<file path="src/rtl/regfile_mp.sv">
// regfile_mp: multi-read-port integer register file with write bypass,
// selectable 1/2-cycle read latency and a hardware clear sequencer.
module regfile_mp #(
    parameter int XLEN    = 32,
    parameter int NREGS   = 32,
    parameter int NREAD   = 2,
    parameter int RD_LAT  = 2,
    parameter bit ZERO_R0 = 1'b1,
    localparam int AW     = $clog2(NREGS)
) (
    input  logic                  clk,
    input  logic                  rst,
    input  logic [NREAD*AW-1:0]   rd_addr,
    output logic [NREAD*XLEN-1:0] rd_data,
    input  logic                  wr_en,
    input  logic [AW-1:0]         wr_addr,
    input  logic [XLEN-1:0]       wr_data,
    input  logic                  clr_req,
    output logic                  busy
);

    localparam logic [AW-1:0] LAST    = AW'(NREGS - 1);
    localparam logic [AW-1:0] ONE     = AW'(1);
    localparam logic [AW:0]   NREGS_W = (AW + 1)'(NREGS);

    typedef enum logic {CLEAR, IDLE} state_t;

    state_t          state_q, state_d;
    logic [AW-1:0]   cnt_q, cnt_d;
    logic            busy_q, busy_d;

    logic [XLEN-1:0] mem [NREGS];
    logic            mem_we;
    logic [AW-1:0]   mem_wa;
    logic [XLEN-1:0] mem_wd;
    logic            wr_acc;

    // Clear sequencer: walk every entry after reset or a clear request.
    always_comb begin
        state_d = state_q;
        cnt_d   = cnt_q;
        busy_d  = busy_q;
        unique case (state_q)
            CLEAR: begin
                cnt_d = cnt_q + ONE;
                if (cnt_q == LAST) begin
                    state_d = IDLE;
                    cnt_d   = '0;
                    busy_d  = 1'b0;
                end
            end
            IDLE: begin
                if (clr_req) begin
                    state_d = CLEAR;
                    cnt_d   = '0;
                    busy_d  = 1'b1;
                end
            end
            default: ;
        endcase
    end

    // Sequencer state, restarting the clear from entry 0 on reset.
    always_ff @(posedge clk or posedge rst) begin
        if (rst) begin
            state_q <= CLEAR;
            cnt_q   <= '0;
            busy_q  <= 1'b1;
        end else begin
            state_q <= state_d;
            cnt_q   <= cnt_d;
            busy_q  <= busy_d;
        end
    end

    assign busy = busy_q;

    // A write lands only in IDLE, not in the clear-request cycle, in range,
    // and never to entry 0 when it is hard-wired.
    always_comb begin
        wr_acc = wr_en && (state_q == IDLE) && !clr_req
              && ({1'b0, wr_addr} < NREGS_W)
              && !(ZERO_R0 && (wr_addr == '0));
    end

    // Clear sequencer and write port share the single array write path.
    always_comb begin
        mem_we = 1'b0;
        mem_wa = wr_addr;
        mem_wd = wr_data;
        if (state_q == CLEAR) begin
            mem_we = 1'b1;
            mem_wa = cnt_q;
            mem_wd = '0;
        end else if (wr_acc) begin
            mem_we = 1'b1;
        end
    end

    // Array storage; contents are meaningful only after a full clear.
    always_ff @(posedge clk) begin
        if (mem_we) begin
            mem[mem_wa] <= mem_wd;
        end
    end

    for (genvar p = 0; p < NREAD; p++) begin : g_port
        logic [AW-1:0]   a;
        logic            a_ok;
        logic [XLEN-1:0] s1_d, s1_q;

        assign a = rd_addr[p*AW +: AW];

        // First read stage: bypass an accepted write, force zeros.
        always_comb begin
            a_ok = ({1'b0, a} < NREGS_W) && !(ZERO_R0 && (a == '0));
            s1_d = '0;
            if (!busy_q && a_ok) begin
                if (wr_acc && (wr_addr == a)) begin
                    s1_d = wr_data;
                end else begin
                    s1_d = mem[a];
                end
            end
        end

        // First read stage register.
        always_ff @(posedge clk or posedge rst) begin
            if (rst) begin
                s1_q <= '0;
            end else begin
                s1_q <= s1_d;
            end
        end

        if (RD_LAT == 1) begin : g_lat1
            assign rd_data[p*XLEN +: XLEN] = s1_q;
        end else begin : g_lat2
            logic [XLEN-1:0] s2_d, s2_q;

            assign s2_d = s1_q;

            // Optional second stage, a plain delay of the first.
            always_ff @(posedge clk or posedge rst) begin
                if (rst) begin
                    s2_q <= '0;
                end else begin
                    s2_q <= s2_d;
                end
            end

            assign rd_data[p*XLEN +: XLEN] = s2_q;
        end
    end

endmodule

</file>
<file path="config.mk">
export PLATFORM = asap7
export DESIGN_NAME = regfile_mp
export DESIGN_NICKNAME = d
export VERILOG_FILES = /design/src/rtl/regfile_mp.sv
export SDC_FILE = /design/constraint.sdc
export NUM_CORES = 1
export LEC_CHECK = 0
export ABC_AREA = 1
export BUFFER_PORTS_ARGS = -buffer_cell BUFx2_ASAP7_75t_R
export CORE_ASPECT_RATIO = 0.9
export CORE_MARGIN = 1
export CORE_UTILIZATION = 35
export CORNER = TC
export DETAILED_ROUTE_END_ITERATION = 10
export SYNTH_ARGS = -nofsm -noshare
export SYNTH_HDL_FRONTEND = slang
export SYNTH_SLANG_ARGS = --single-unit
</file>
<file path="constraint.sdc">
# times in ps, capacitances in fF
create_clock -name clk -period 930 [get_ports clk]
set_input_delay 46.5 -clock clk [delete_from_list [all_inputs] [get_ports clk]]
set_output_delay 46.5 -clock clk [all_outputs]
set_load 10 [all_outputs]
</file>
Word-level counts from Yosys, hierarchy flattened:

Memory sizes are Yosys's and may differ from the RTL's.
Index checks and enable logic that the tools add are counted.

* bits in registers: 135
* RAM bits: 1024
* bits of input ports: 51
* output and inout bits: 65
* logic and storage cells: 50
* memories: 1

Memory list
* mem: words 32, width 32, read ports 2, clocked after memory_dff 0, write ports 1, line 32 `logic [XLEN-1:0] mem [NREGS];`

* add/sub/neg operators: 1
* eq/ne operators: 5
* muxes and demuxes: 19
* bitwise gates (word level): 1
* reduce and logical (&&, ||, !) cells: 16

Operators with widths (count)
* $mux W32: 5
* $logic_not A5 Y1: 3
* $mux W5: 3
* $eq A5 B5 Y1: 2
* $pmux W5 S2: 1
* $mux W1: 8
* $logic_and A1 B1 Y1: 7
* $add A5 B1 Y5 const B: 1
* $eq A5 B5 Y1 const B: 1
* $logic_not A1 Y1: 5
* $ne A2 B2 Y1 const B: 2
* $pmux W1 S2: 2
* $reduce_and A2 Y1: 1
* $not A1 Y1: 1

Logic depth before layout (Yosys ltp):

Gate-level depths: netlist (run 1).

* depth in word-level cells: 7
* mapped depth: 12
* gate-level depth less buffers: 9

Least setup slack after synthesis (run 1):

Ideal clock, no wire load.

* kind: register to register
* start point: reg state_q
* end point: mem mem[23][10]
* arrival time: 321.3 ps
* data required time: 908.4 ps
* setup slack: 587.0 ps
* stages on the path, launching flop included: 11
* path buffers: 2
* clock period less this slack: 343.0 ps
* path through: DFFASRHQNx1 > BUFx12f > INVx6 > NOR2x2 > AOI21x1 > INVx2 > AND2x4 > NAND2x2 > NOR2x2 > BUFx4f > OAI21x1

* longest elaborated chain between the ends: 7

RTL lines
* start, declared: line 28 `state_t state_q, state_d;`
* start signal, assigned: line 70 `state_q <= state_d;`
* $logic_and A1 B1 Y1 (2 in a row): line 81 `wr_acc = wr_en && (state_q == IDLE) && !clr_req`
* $logic_and A1 B1 Y1: line 83 `&& !(ZERO_R0 && (wr_addr == '0));`
* $mux W1: line 95 `end else if (wr_acc) begin`
* $mux W1: line 91 `if (state_q == CLEAR) begin`
* $mux W1: line 102 `if (mem_we) begin`
* $mux W1 (implied by the code): line 103 `mem[mem_wa] <= mem_wd;`
* end, declared: line 32

Several ways; a longest one is shown, not always the timed one.

Final worst setup path (run 1):

* start point: reg state_q
* end point: mem mem[20][6]

The elaborated chain is that of the path after synthesis.

==> summary.txt, run 1 <==
======================================================================================
Total die area                                                                3220 um2
Peak ir drop on the vdd network                                                4.61 mV
Net total in the final layout                                                     8307
Worst-path fanout max                                                               44
Post-Synthesis Cells                                                              8368
Post-CTS sizing                                                                      0
Vias in the first global route                                                   65800
Root buf cell                                                             BUFx16f_ASAP7_75t_R
Fraction of layout cells with a size suffix above 1                              0.125
Weighted congestion reported at the end of routability-driven placement          0.574
Number of DRC markers after the initial detailed-route iteration                  1226
P_leak                                                                          871 nW
Number of antenna repair diodes                                                      0
Worst-case setup margin in the final layout                                     211 ps
Final Max Tran Viols                                                                 0
Clock Tree Buf Depth                                                                 3
M3 wire length                                                                14700 um
CP startpoint kind                                                                flop
Average wire per standard cell                                                 3.55 um
Highest-count cells in the layout ignoring fill and taps                  1621 x OAI21x1_ASAP7_75t_R, 1617 x NAND2x1_ASAP7_75t_R, 1045 x AOI21x1_ASAP7_75t_R, 1024 x DFFHQNx1_ASAP7_75t_R, 693 x NOR2x1_ASAP7_75t_R
# fillers                                                                        13800
Sum of negative setup slack                                                       0 ps
Power density over the cells                                               6700 nW/um2
Number of cells in the finished layout apart from fillers                         8886
Starting density of the core                                                     0.351
# rows                                                                             192
Hold Fails Final Rpt                                                                 0
Area of the mapped netlist                                                    1050 um2
Average vias per placed instance                                                  8.73
Main flop type after synthesis                                            DFFHQNx1_ASAP7_75t_R
TritonCTS buffer count                                                              66
Critical Setup Path Class                                                 flop to flop
Growth of design area from synthesis to finish                                   3.78%
Setup repair after global routing missed its margin                              false
Routed M2 length                                                              12200 um
DIE WIDTH                                                                      59.7 um
IO Count                                                                           116
Vert. Die Dim                                                                  54.0 um
Setup Slack @ Placement                                                         250 ps
Post-CTS repair timing setup buffer count                                            0
ANT nets after route                                                                 0
First-pass GRT wire length                                                    44200 um
CTS Sinks                                                                         1159
Global-route total usage across every layer                                      0.115
Number of remaining DRC errors                                                       0
Router iterations before antenna repair                                              5
Final period utilization                                                         0.773
Core box area                                                                 2990 um2
Overall via count from detail_route                                              77600
Critical path endpoint category                                                   flop
TritonCTS clock tree                                                              done
Slew HR                                                                         0.0610
Syn avg cell area                                                            0.125 um2
Total Wirelength                                                              31500 um
Most common cell after layout, fill and taps aside                        OAI21x1_ASAP7_75t_R
H-tree level count                                                                   3
Max-capacitance violation count                                                      0
Inst Count DP                                                                     8621
Data required time at the worst endpoint                                       1009 ps
Run status                                                                finished clean
Shortest clock period the worst path allows after layout                        719 ps
Half-perimeter wire length of the detailed placement result                   18800 um
Post-synth ARST share                                                            0.116
Flops & latches, synth                                                            1159
Share of synthesized area occupied by flip-flops and latches                     0.333
Actual slew at the worst max-slew pin                                           300 ps
Min-Delay Path Class                                                      primary input to flop
GRT Residual Overflow                                                                0
Total number of yosys warnings                                                       1
Data arrival at the endpoint of the critical path                               797 ps
Detailed-routed wire length on M4                                              4130 um
Number of distinct standard cells referenced by the synthesized netlist             32
Final-report setup violation count                                                   0
Overall power consumption                                                    0.00730 W
Clock latency at the later pin of the worst-skew pair                           103 ps
Clock-pin slew on the worst setup and hold paths                                 17 ps
Maximum achievable frequency                                                  1390 MHz
Largest net degree at the start of global routing                                  120
Input/output buffers                                                               115
Worst clock skew on the final layout                                           11.4 ps
======================================================================================
layout make-up:
type | instances | area [um2] | share of cell area
Clock inverter | 20 | 2.43 | 0.00223
Tie cell | 135 | 5.90 | 0.00542
Clock buffer | 100 | 36.0 | 0.0330
Tap cell | 578 | 16.9 | 0.0155
Sequential cell | 1159 | 350 | 0.321
Multi-Input combinational cell | 6001 | 620 | 0.569
Timing Repair Buffer | 409 | 37.1 | 0.0341
Inverter | 484 | 21.7 | 0.0199
final timing paths:
| path | start | to | slack (ps) | depth (start not counted) |
|---|---|---|---|---|
| worst max-delay path | state_q$_DFF_PP0_ | mem[20][6]$_DFFE_PP_ | 211 | 10 |
| worst min-delay path | wr_data[14] | g_port[0].g_lat2.s2_d[14]$_DFF_PP0_ | 24 | 5 |
| worst max register to register | state_q$_DFF_PP0_ | mem[20][6]$_DFFE_PP_ | 211 | 10 |
| worst min register to register | g_port[0].g_lat2.s2_d[29]$_DFF_PP0_ | g_port[0].g_lat2.s2_q[29]$_DFF_PP0_ | 42 | 1 |
| max in group asynchronous | rst | g_port[0].g_lat2.s2_d[11]$_DFF_PP0_ | 744 | 8 |
| min in group asynchronous | rst | g_port[1].g_lat2.s2_d[13]$_DFF_PP0_ | 37 | 7 |
sequential cells by signal (all words and copies together), names as in the netlist:
signal / flops
cnt_q: 5
state_q: 1
g_port.g_lat2.s2_q: 64
g_port.g_lat2.s2_d: 64
busy: 1
mem: 1024
critical path, stage by stage (launching register included):
cell	delay, ps
DFFASRHQNx1_ASAP7_75t_R	106
INVx6_ASAP7_75t_R	55
NOR2x1_ASAP7_75t_R	31
AOI21x1_ASAP7_75t_R	24
INVx1_ASAP7_75t_R	29
AND3x1_ASAP7_75t_R	119
INVx2_ASAP7_75t_R	53
NOR2x2_ASAP7_75t_R	71
BUFx6f_ASAP7_75t_R	56
NAND2x1_ASAP7_75t_R	30
OAI21x1_ASAP7_75t_R	14
metrics by stage:
step	cell area, um2	hold slack [ps]	util
3_5_place_dp	1040	47.1	0.348
4_1_cts	1090	0.368	0.364
5_1_grt	1090	12.4	0.365
3_3_place_gp	1040	47.2	0.348
6_report	1090	23.5	0.365
2_1_floorplan	1060	46.6	-
cell usage after synthesis, types with 3 or more instances:
cell	n	area share
OR3x1_ASAP7_75t_R	8	0.00067
NAND2x1_ASAP7_75t_R	1617	0.13
XNOR2x2_ASAP7_75t_R	8	0.0012
DFFASRHQNx1_ASAP7_75t_R	135	0.049
NAND2x2_ASAP7_75t_R	116	0.016
BUFx4f_ASAP7_75t_R	14	0.0016
BUFx2_ASAP7_75t_R	545	0.038
BUFx3_ASAP7_75t_R	123	0.010
AO21x1_ASAP7_75t_R	440	0.037
OAI21x1_ASAP7_75t_R	1621	0.18
NOR2x2_ASAP7_75t_R	24	0.0033
NOR3x1_ASAP7_75t_R	68	0.010
INVx1_ASAP7_75t_R	478	0.020
BUFx4_ASAP7_75t_R	9	0.00087
BUFx12f_ASAP7_75t_R	14	0.0035
BUFx6f_ASAP7_75t_R	3	0.00042
BUFx5_ASAP7_75t_R	15	0.0017
NOR2x1_ASAP7_75t_R	693	0.058
AND3x1_ASAP7_75t_R	10	0.00083
AND2x2_ASAP7_75t_R	118	0.0098
OA21x2_ASAP7_75t_R	224	0.022
AOI21x1_ASAP7_75t_R	1045	0.12
DFFHQNx1_ASAP7_75t_R	1024	0.28
INVx2_ASAP7_75t_R	5	0.00028
cell families after synthesis:
kind of cell / Yosys count / share of synthesized area
xor gates and xnor gates: 10 / 0.00153
and+or+nand+nor: 2661 / 0.234
AOI/OAI and AO/OA: 3330 / 0.355
other: 1 / 0.0000417
DFF: 1159 / 0.333
buffers and inverters: 1207 / 0.0764
per-layer routing:
layer / global-route usage / part of all wire / vias up
M1: - / - / 27000
M2: 0.287 / 0.39 / 44800
M4: 0.0360 / 0.13 / 292
M7: 0 / 0 / -
M3: 0.224 / 0.47 / 5486
M6: 0 / 0 / 2
M5: 0.0114 / 0.014 / 2
power by group:
| part | switching (W) | internal (W) |
|---|---|---|
| Sequential | 0.000625 | 0.00252 |
| Combinational | 0.00179 | 0.000911 |
| Clock | 0.000573 | 0.000876 |
repair_timing:
item,CTS,global route
hold endpoints to repair,122,0
endpoints found under the setup margin,0,0
hold buffers,144,0
Power figures use the tool's default switching activity.
==> inputs of run 2 (changes only) <==
==> constraint.sdc (replaced) <==
# times in ps, capacitances in fF
create_clock -name clk -period 730 [get_ports clk]
set_input_delay 36.5 -clock clk [delete_from_list [all_inputs] [get_ports clk]]
set_output_delay 36.5 -clock clk [all_outputs]
set_load 10 [all_outputs]
==> summary.txt, run 2 (synthesis gave the netlist of run 1 again) <==
======================================================================================
Sink of the worst hold path                                               g_port[1].g_lat2.s2_d[24]$_DFF_PP0_   was g_port[0].g_lat2.s2_d[14]$_DFF_PP0_
Router iterations before antenna repair                                              5   unchanged
Power density over the cells                                               8510 nW/um2   was 6700 nW/um2
Peak ir drop on the vdd network                                                5.42 mV   was 4.61 mV
H-tree level count                                                                   3   unchanged
Post-CTS sizing                                                                      0   unchanged
Combined area of the multi-input logic cells                                   620 um2   unchanged
Placement Cell Area                                                           1050 um2   was 1040 um2
Start of the worst register-to-register path                              state_q$_DFF_PP0_   unchanged
Maximum achievable frequency                                                  1730 MHz   was 1390 MHz
Overall via count from detail_route                                              77300   was 77600
Post-CTS repair timing setup buffer count                                            0   unchanged
Final-report setup violation count                                                   0   unchanged
Shortest clock period the worst path allows after layout                        578 ps   was 719 ps
Critical Setup Path Class                                                 flop to flop   unchanged
Vias in the first global route                                                   66800   was 65800
IO Count                                                                           116   unchanged
DIE WIDTH                                                                      59.7 um   unchanged
P_leak                                                                          885 nW   was 871 nW
Number of hold buffers added after cts                                             181   was 144
Worst-case reg-to-reg path depth                                                    10   unchanged
Final Max Tran Viols                                                                 0   unchanged
Total Wirelength                                                              31700 um   was 31500 um
Number of instances on the worst hold path                                           6   was 5
CTS Sinks                                                                         1159   unchanged
Run status                                                                finished clean   unchanged
Growth of design area from synthesis to finish                                   4.71%   was 3.78%
GRT Residual Overflow                                                                0   unchanged
Core box area                                                                 2990 um2   unchanged
Root buf cell                                                             BUFx16f_ASAP7_75t_R   unchanged
Actual slew at the worst max-slew pin                                           318 ps   was 300 ps
Slew HR                                                                        0.00503   was 0.0610
Data arrival at the endpoint of the critical path                               664 ps   was 797 ps
Highest-count cells in the layout ignoring fill and taps                  1621 x OAI21x1_ASAP7_75t_R, 1617 x NAND2x1_ASAP7_75t_R, 1045 x AOI21x1_ASAP7_75t_R, 1024 x DFFHQNx1_ASAP7_75t_R, 693 x NOR2x1_ASAP7_75t_R   unchanged
First-pass GRT wire length                                                    44400 um   was 44200 um
# rows                                                                             192   unchanged
Half-perimeter wire length of the detailed placement result                   19700 um   was 18800 um
Number of flip-flops under the largest register name                              1024   unchanged
Critical path endpoint category                                                   flop   unchanged
TritonCTS buffer count                                                              67   was 66
Starting density of the core                                                     0.351   unchanged
Sequential cell area                                                           350 um2   unchanged
Net total in the final layout                                                     8407   was 8307
Number of antenna repair diodes                                                      0   unchanged
TritonCTS clock tree                                                              done   unchanged
Fraction of layout cells with a size suffix above 1                              0.136   was 0.125
Max-capacitance violation count                                                      0   unchanged
Setup repair after global routing missed its margin                              false   unchanged
# fillers                                                                        13900   was 13800
Startpoint of the most critical hold path                                  wr_data[24]   was wr_data[14]
FF-to-FF End                                                              mem[7][24]$_DFFE_PP_   was mem[20][6]$_DFFE_PP_
Worst clock skew on the final layout                                           9.70 ps   was 11.4 ps
Average vias per placed instance                                                  8.60   was 8.73
Min-Delay Path Class                                                      primary input to flop   unchanged
Number of DRC markers after the initial detailed-route iteration                  1138   was 1226
Post-route cell area                                                          1100 um2   was 1090 um2
Weighted congestion reported at the end of routability-driven placement          0.588   was 0.574
Minimum setup slack among reg-to-reg paths                                      152 ps   was 211 ps
Cells traversed along the worst timing path                               INVx6, NOR2x2, AOI21x1, INVx2, AND2x4, NAND2x2, NOR2x2, BUFx10, NAND2x2, OAI21x1   was INVx6, NOR2x1, AOI21x1, INVx1, AND3x1, INVx2, NOR2x2, BUFx6f, NAND2x1, OAI21x1
Number of remaining DRC errors                                                       0   unchanged
CP startpoint kind                                                                flop   unchanged
Average wire per standard cell                                                 3.53 um   was 3.55 um
Data required time at the worst endpoint                                        816 ps   was 1009 ps
Clock-pin slew on the worst setup and hold paths                                 19 ps   was 17 ps
ANT nets after route                                                                 0   unchanged
Largest register by flop count                                                     mem   unchanged
Largest net degree at the start of global routing                                  125   was 120
Most common cell after layout, fill and taps aside                        OAI21x1_ASAP7_75t_R   unchanged
Delay contributed by the slowest stage of the critical path                     107 ps   was 119 ps
Input/output buffers                                                               115   unchanged
Vert. Die Dim                                                                  54.0 um   unchanged
Clock latency at the later pin of the worst-skew pair                           100 ps   was 103 ps
Final period utilization                                                         0.792   was 0.773
Worst-path fanout max                                                               42   was 44
Hold Fails Final Rpt                                                                 0   unchanged
Total die area                                                                3220 um2   unchanged
Overall power consumption                                                    0.00936 W   was 0.00730 W
Sum of negative setup slack                                                       0 ps   unchanged
Slowest stage cell on the critical path                                   DFFASRHQNx1_ASAP7_75t_R   was AND3x1_ASAP7_75t_R
Global-route total usage across every layer                                      0.115   about the same
Clock Tree Buf Depth                                                                 3   unchanged
======================================================================================
-- run 2: metrics by stage --
step | hold WS (ps) | utilization | cells | setup WS [ps]
floorplan | 42.6 | - | 8502 | 180
global placement | 47.3 | 0.350 | 8684 | 182
detailed placement | 47.0 | 0.350 | 8684 | 181
CTS | 1.71 | 0.368 | 8987 | 175
global route | 16.1 | 0.368 | 8987 | 147
finish | 23.7 | 0.368 | 8987 | 152
-- run 2: worst max-delay path, delay by kind of cell (launching register included) --
| kind | cells | cell delay [ps] |
|---|---|---|
| buffers and inverters | 3 | 139 |
| AO/OA/AOI/OAI | 2 | 44 |
| AND/OR/NAND/NOR | 5 | 198 |
| flip-flops | 1 | 107 |
-- run 2: area by class of cell --
cell class | count | area share
timing repair buffer | 508 | 0.0417
sequential | 1159 | 0.318
clock buffer | 100 | 0.0330
tap | 578 | 0.0153
inverter | 484 | 0.0198
clock inverter | 22 | 0.00269
tie | 135 | 0.00537
multi-input combinational | 6001 | 0.564
-- run 2: worst max-delay path by stage --
stage                           start               endpoint  slack [ps]  cells past startpoint
finish              state_q$_DFF_PP0_   mem[7][24]$_DFFE_PP_         152                     10
global route        state_q$_DFF_PP0_  mem[15][31]$_DFFE_PP_         147                     10
floorplan                         rst       busy$_DFFE_PP1P_         180                      1
global placement    state_q$_DFF_PP0_  mem[15][31]$_DFFE_PP_         182                     10
CTS                 state_q$_DFF_PP0_  mem[15][31]$_DFFE_PP_         175                     10
detailed placement  state_q$_DFF_PP0_  mem[15][31]$_DFFE_PP_         181                     10
-- run 2: routing by layer --
layer  GRT usage  routed length, um  vias up
M2         0.277              12000    44500
M5        0.0144                564        2
M7             0                  0        -
M1             -                  -    27200
M4        0.0364               4050      329
M3         0.232              15100     5257
M6             0                  0        0
-- run 2: power breakdown --
part,switching [W],internal (W)
sequential,0.000804,0.00322
clock,0.000733,0.00113
combinational,0.00229,0.00118
==> inputs of run 3 (changes only) <==
==> constraint.sdc (replaced) <==
# times in ps, capacitances in fF
create_clock -name clk -period 560 [get_ports clk]
set_input_delay 28 -clock clk [delete_from_list [all_inputs] [get_ports clk]]
set_output_delay 28 -clock clk [all_outputs]
set_load 10 [all_outputs]
==> summary.txt, run 3 (synthesis gave the netlist of run 1 again) <==
======================================================================================
Slew HR                                                                         -0.331   was 0.00503
Number of antenna repair diodes                                                      0   unchanged
CP startpoint kind                                                                flop   unchanged
Worst-path fanout max                                                               42   unchanged
Root buf cell                                                             BUFx16f_ASAP7_75t_R   unchanged
Sum of negative setup slack                                                       0 ps   unchanged
Startpoint of the most critical hold path                                      clr_req   was wr_data[24]
Router iterations before antenna repair                                              5   unchanged
Post-CTS sizing                                                                      0   unchanged
Most common cell after layout, fill and taps aside                        OAI21x1_ASAP7_75t_R   unchanged
Vert. Die Dim                                                                  54.0 um   unchanged
Worst-case reg-to-reg path depth                                                     9   was 10
# rows                                                                             192   unchanged
Input/output buffers                                                               115   unchanged
Critical Setup Path Class                                                 flop to flop   unchanged
Final-report setup violation count                                                   0   unchanged
Starting density of the core                                                     0.351   unchanged
Min-Delay Path Class                                                      primary input to flop   unchanged
Total die area                                                                3220 um2   unchanged
Critical path endpoint category                                                   flop   unchanged
Overall via count from detail_route                                              77800   was 77300
Final period utilization                                                         0.988   was 0.792
Growth of design area from synthesis to finish                                   5.10%   was 4.71%
Weighted congestion reported at the end of routability-driven placement          0.591   was 0.588
Number of flip-flops under the largest register name                              1024   unchanged
IO Count                                                                           116   unchanged
Shortest clock period the worst path allows after layout                        553 ps   was 578 ps
Start of the worst register-to-register path                              state_q$_DFF_PP0_   unchanged
Setup Slack @ Placement                                                        28.0 ps   was 181 ps
Post-CTS repair timing setup buffer count                                            0   unchanged
Clock latency at the later pin of the worst-skew pair                           102 ps   was 100 ps
H-tree level count                                                                   3   unchanged
Average wire per standard cell                                                 3.53 um   about the same
Vias in the first global route                                                   67000   was 66800
Run status                                                                finished, violations left   was finished clean
GRT Residual Overflow                                                                0   unchanged
M3 demand-to-capacity share in global routing                                    0.232   about the same
DIE WIDTH                                                                      59.7 um   unchanged
M4 demand-to-capacity share in global routing                                   0.0348   was 0.0364
Sequential cell area                                                           350 um2   unchanged
First-pass GRT wire length                                                    44800 um   was 44400 um
Fraction of M2 tracks used by global routing                                     0.286   was 0.277
ANT nets after route                                                                 0   unchanged
Total Wirelength                                                              31900 um   was 31700 um
Number of hold buffers added after cts                                             199   was 181
Number of remaining DRC errors                                                       0   unchanged
Worst-case setup margin in the final layout                                    6.62 ps   was 152 ps
Data required time at the worst endpoint                                        645 ps   was 816 ps
P_leak                                                                          893 nW   was 885 nW
Final Max Tran Viols                                                                79   was 0
Max-capacitance violation count                                                      0   unchanged
CTS Sinks                                                                         1159   unchanged
Average vias per placed instance                                                  8.61   was 8.60
Placement Cell Area                                                           1050 um2   about the same
Largest register by flop count                                                     mem   unchanged
Violated checks                                                           max-slew violations
Worst clock skew on the final layout                                           9.99 ps   was 9.70 ps
Data arrival at the endpoint of the critical path                               639 ps   was 664 ps
Net total in the final layout                                                     8463   was 8407
Half-perimeter wire length of the detailed placement result                   19800 um   was 19700 um
Post-route cell area                                                          1100 um2   about the same
Clock Tree Buf Depth                                                                 3   unchanged
Core box area                                                                 2990 um2   unchanged
Maximum achievable frequency                                                  1810 MHz   was 1730 MHz
FF-to-FF End                                                              mem[3][16]$_DFFE_PP_   was mem[7][24]$_DFFE_PP_
Beginning of the critical path                                            state_q$_DFF_PP0_   unchanged
GRT busiest layer                                                                   M2   unchanged
Clock-pin slew on the worst setup and hold paths                                 19 ps   about the same
Minimum setup slack among reg-to-reg paths                                        7 ps   was 152 ps
Number of DRC markers after the initial detailed-route iteration                  1095   was 1138
# fillers                                                                        13900   about the same
TritonCTS buffer count                                                              66   was 67
Power density over the cells                                              11000 nW/um2   was 8510 nW/um2
Fraction of layout cells with a size suffix above 1                              0.141   was 0.136
Number of instances on the worst hold path                                           6   unchanged
Actual slew at the worst max-slew pin                                           426 ps   was 318 ps
Peak ir drop on the vdd network                                                6.10 mV   was 5.42 mV
Sink of the worst hold path                                               cnt_q[2]$_DFFE_PP0P_   was g_port[1].g_lat2.s2_d[24]$_DFF_PP0_
Highest-count cells in the layout ignoring fill and taps                  1621 x OAI21x1_ASAP7_75t_R, 1617 x NAND2x1_ASAP7_75t_R, 1045 x AOI21x1_ASAP7_75t_R, 1024 x DFFHQNx1_ASAP7_75t_R, 693 x NOR2x1_ASAP7_75t_R   unchanged
Largest net degree at the start of global routing                                  136   was 125
Combined area of the multi-input logic cells                                   620 um2   unchanged
Setup repair after global routing missed its margin                              false   unchanged
Hold Fails Final Rpt                                                                 0   unchanged
Global-route total usage across every layer                                      0.116   was 0.115
TritonCTS clock tree                                                              done   unchanged
======================================================================================
run 3: cell types whose count changed in the layout (fill, tap and decap cells not counted), moves of 3 or more:
cell,delta
BUFx24_ASAP7_75t_R,-3
CKINVDCx5p33_ASAP7_75t_R,-4
BUFx3_ASAP7_75t_R,+14
INVx3_ASAP7_75t_R,+6
INVx5_ASAP7_75t_R,-3
BUFx6f_ASAP7_75t_R,+22
BUFx2_ASAP7_75t_R,+21
run 3: worst max path at each step:
| stage | end | slack, ps |
|---|---|---|
| global placement | mem[3][20]$_DFFE_PP_ | 34 |
| global route | mem[3][16]$_DFFE_PP_ | 2 |
| finish | mem[3][16]$_DFFE_PP_ | 7 |
| CTS | mem[3][11]$_DFFE_PP_ | 27 |
| detailed placement | mem[3][20]$_DFFE_PP_ | 28 |
| floorplan | busy$_DFFE_PP1P_ | 18 |
run 3: critical path, stage by stage, from the launching register on:
cell	delay, ps
DFFASRHQNx1_ASAP7_75t_R	105
INVx6_ASAP7_75t_R	65
NOR2x1_ASAP7_75t_R	33
AOI21x1_ASAP7_75t_R	32
AND3x1_ASAP7_75t_R	76
INVx1_ASAP7_75t_R	51
NOR2x2_ASAP7_75t_R	70
BUFx3_ASAP7_75t_R	56
NAND2x1_ASAP7_75t_R	17
OAI21x1_ASAP7_75t_R	12
run 3: metal layers:
layer	routed length, um	part of all wire
M2	12100	0.38
M3	15000	0.47
M4	4280	0.13
M5	528	0.017
M6	6	0.00019
M7	0	0
run 3: area by class of cell:
class / count / area share
clock buffers: 100 / 0.0315
clock inverters: 19 / 0.00180
inverters: 484 / 0.0197
multi-input cells: 6001 / 0.562
flip-flops and latches: 1159 / 0.317
well taps: 578 / 0.0153
tie cells: 135 / 0.00535
repair buffers: 565 / 0.0476
run 3: power breakdown:
| group | total (W) | switching [W] | internal [W] | leakage (nW) |
|---|---|---|---|---|
| combinational | 0.00455 | 0.00300 | 0.00155 | 584 |
| sequential | 0.00523 | 0.00104 | 0.00420 | 251 |
| clock | 0.00234 | 0.000938 | 0.00140 | 57.7 |
| total | 0.0121 | 0.00498 | 0.00715 | 893 |
run 3: through the flow:
| step | power (W) | hold WS, ps | std cells | utilization |
|---|---|---|---|---|
| after floorplan | 0.00902 | 34.1 | 8502 | - |
| after CTS | 0.0121 | 0.778 | 9041 | 0.369 |
| final | 0.0121 | 22.9 | 9041 | 0.369 |
| after global routing | 0.0124 | 12.0 | 9041 | 0.369 |
| after global placement | 0.00971 | 43.4 | 8723 | 0.352 |
| after detailed placement | 0.00977 | 43.0 | 8723 | 0.352 |
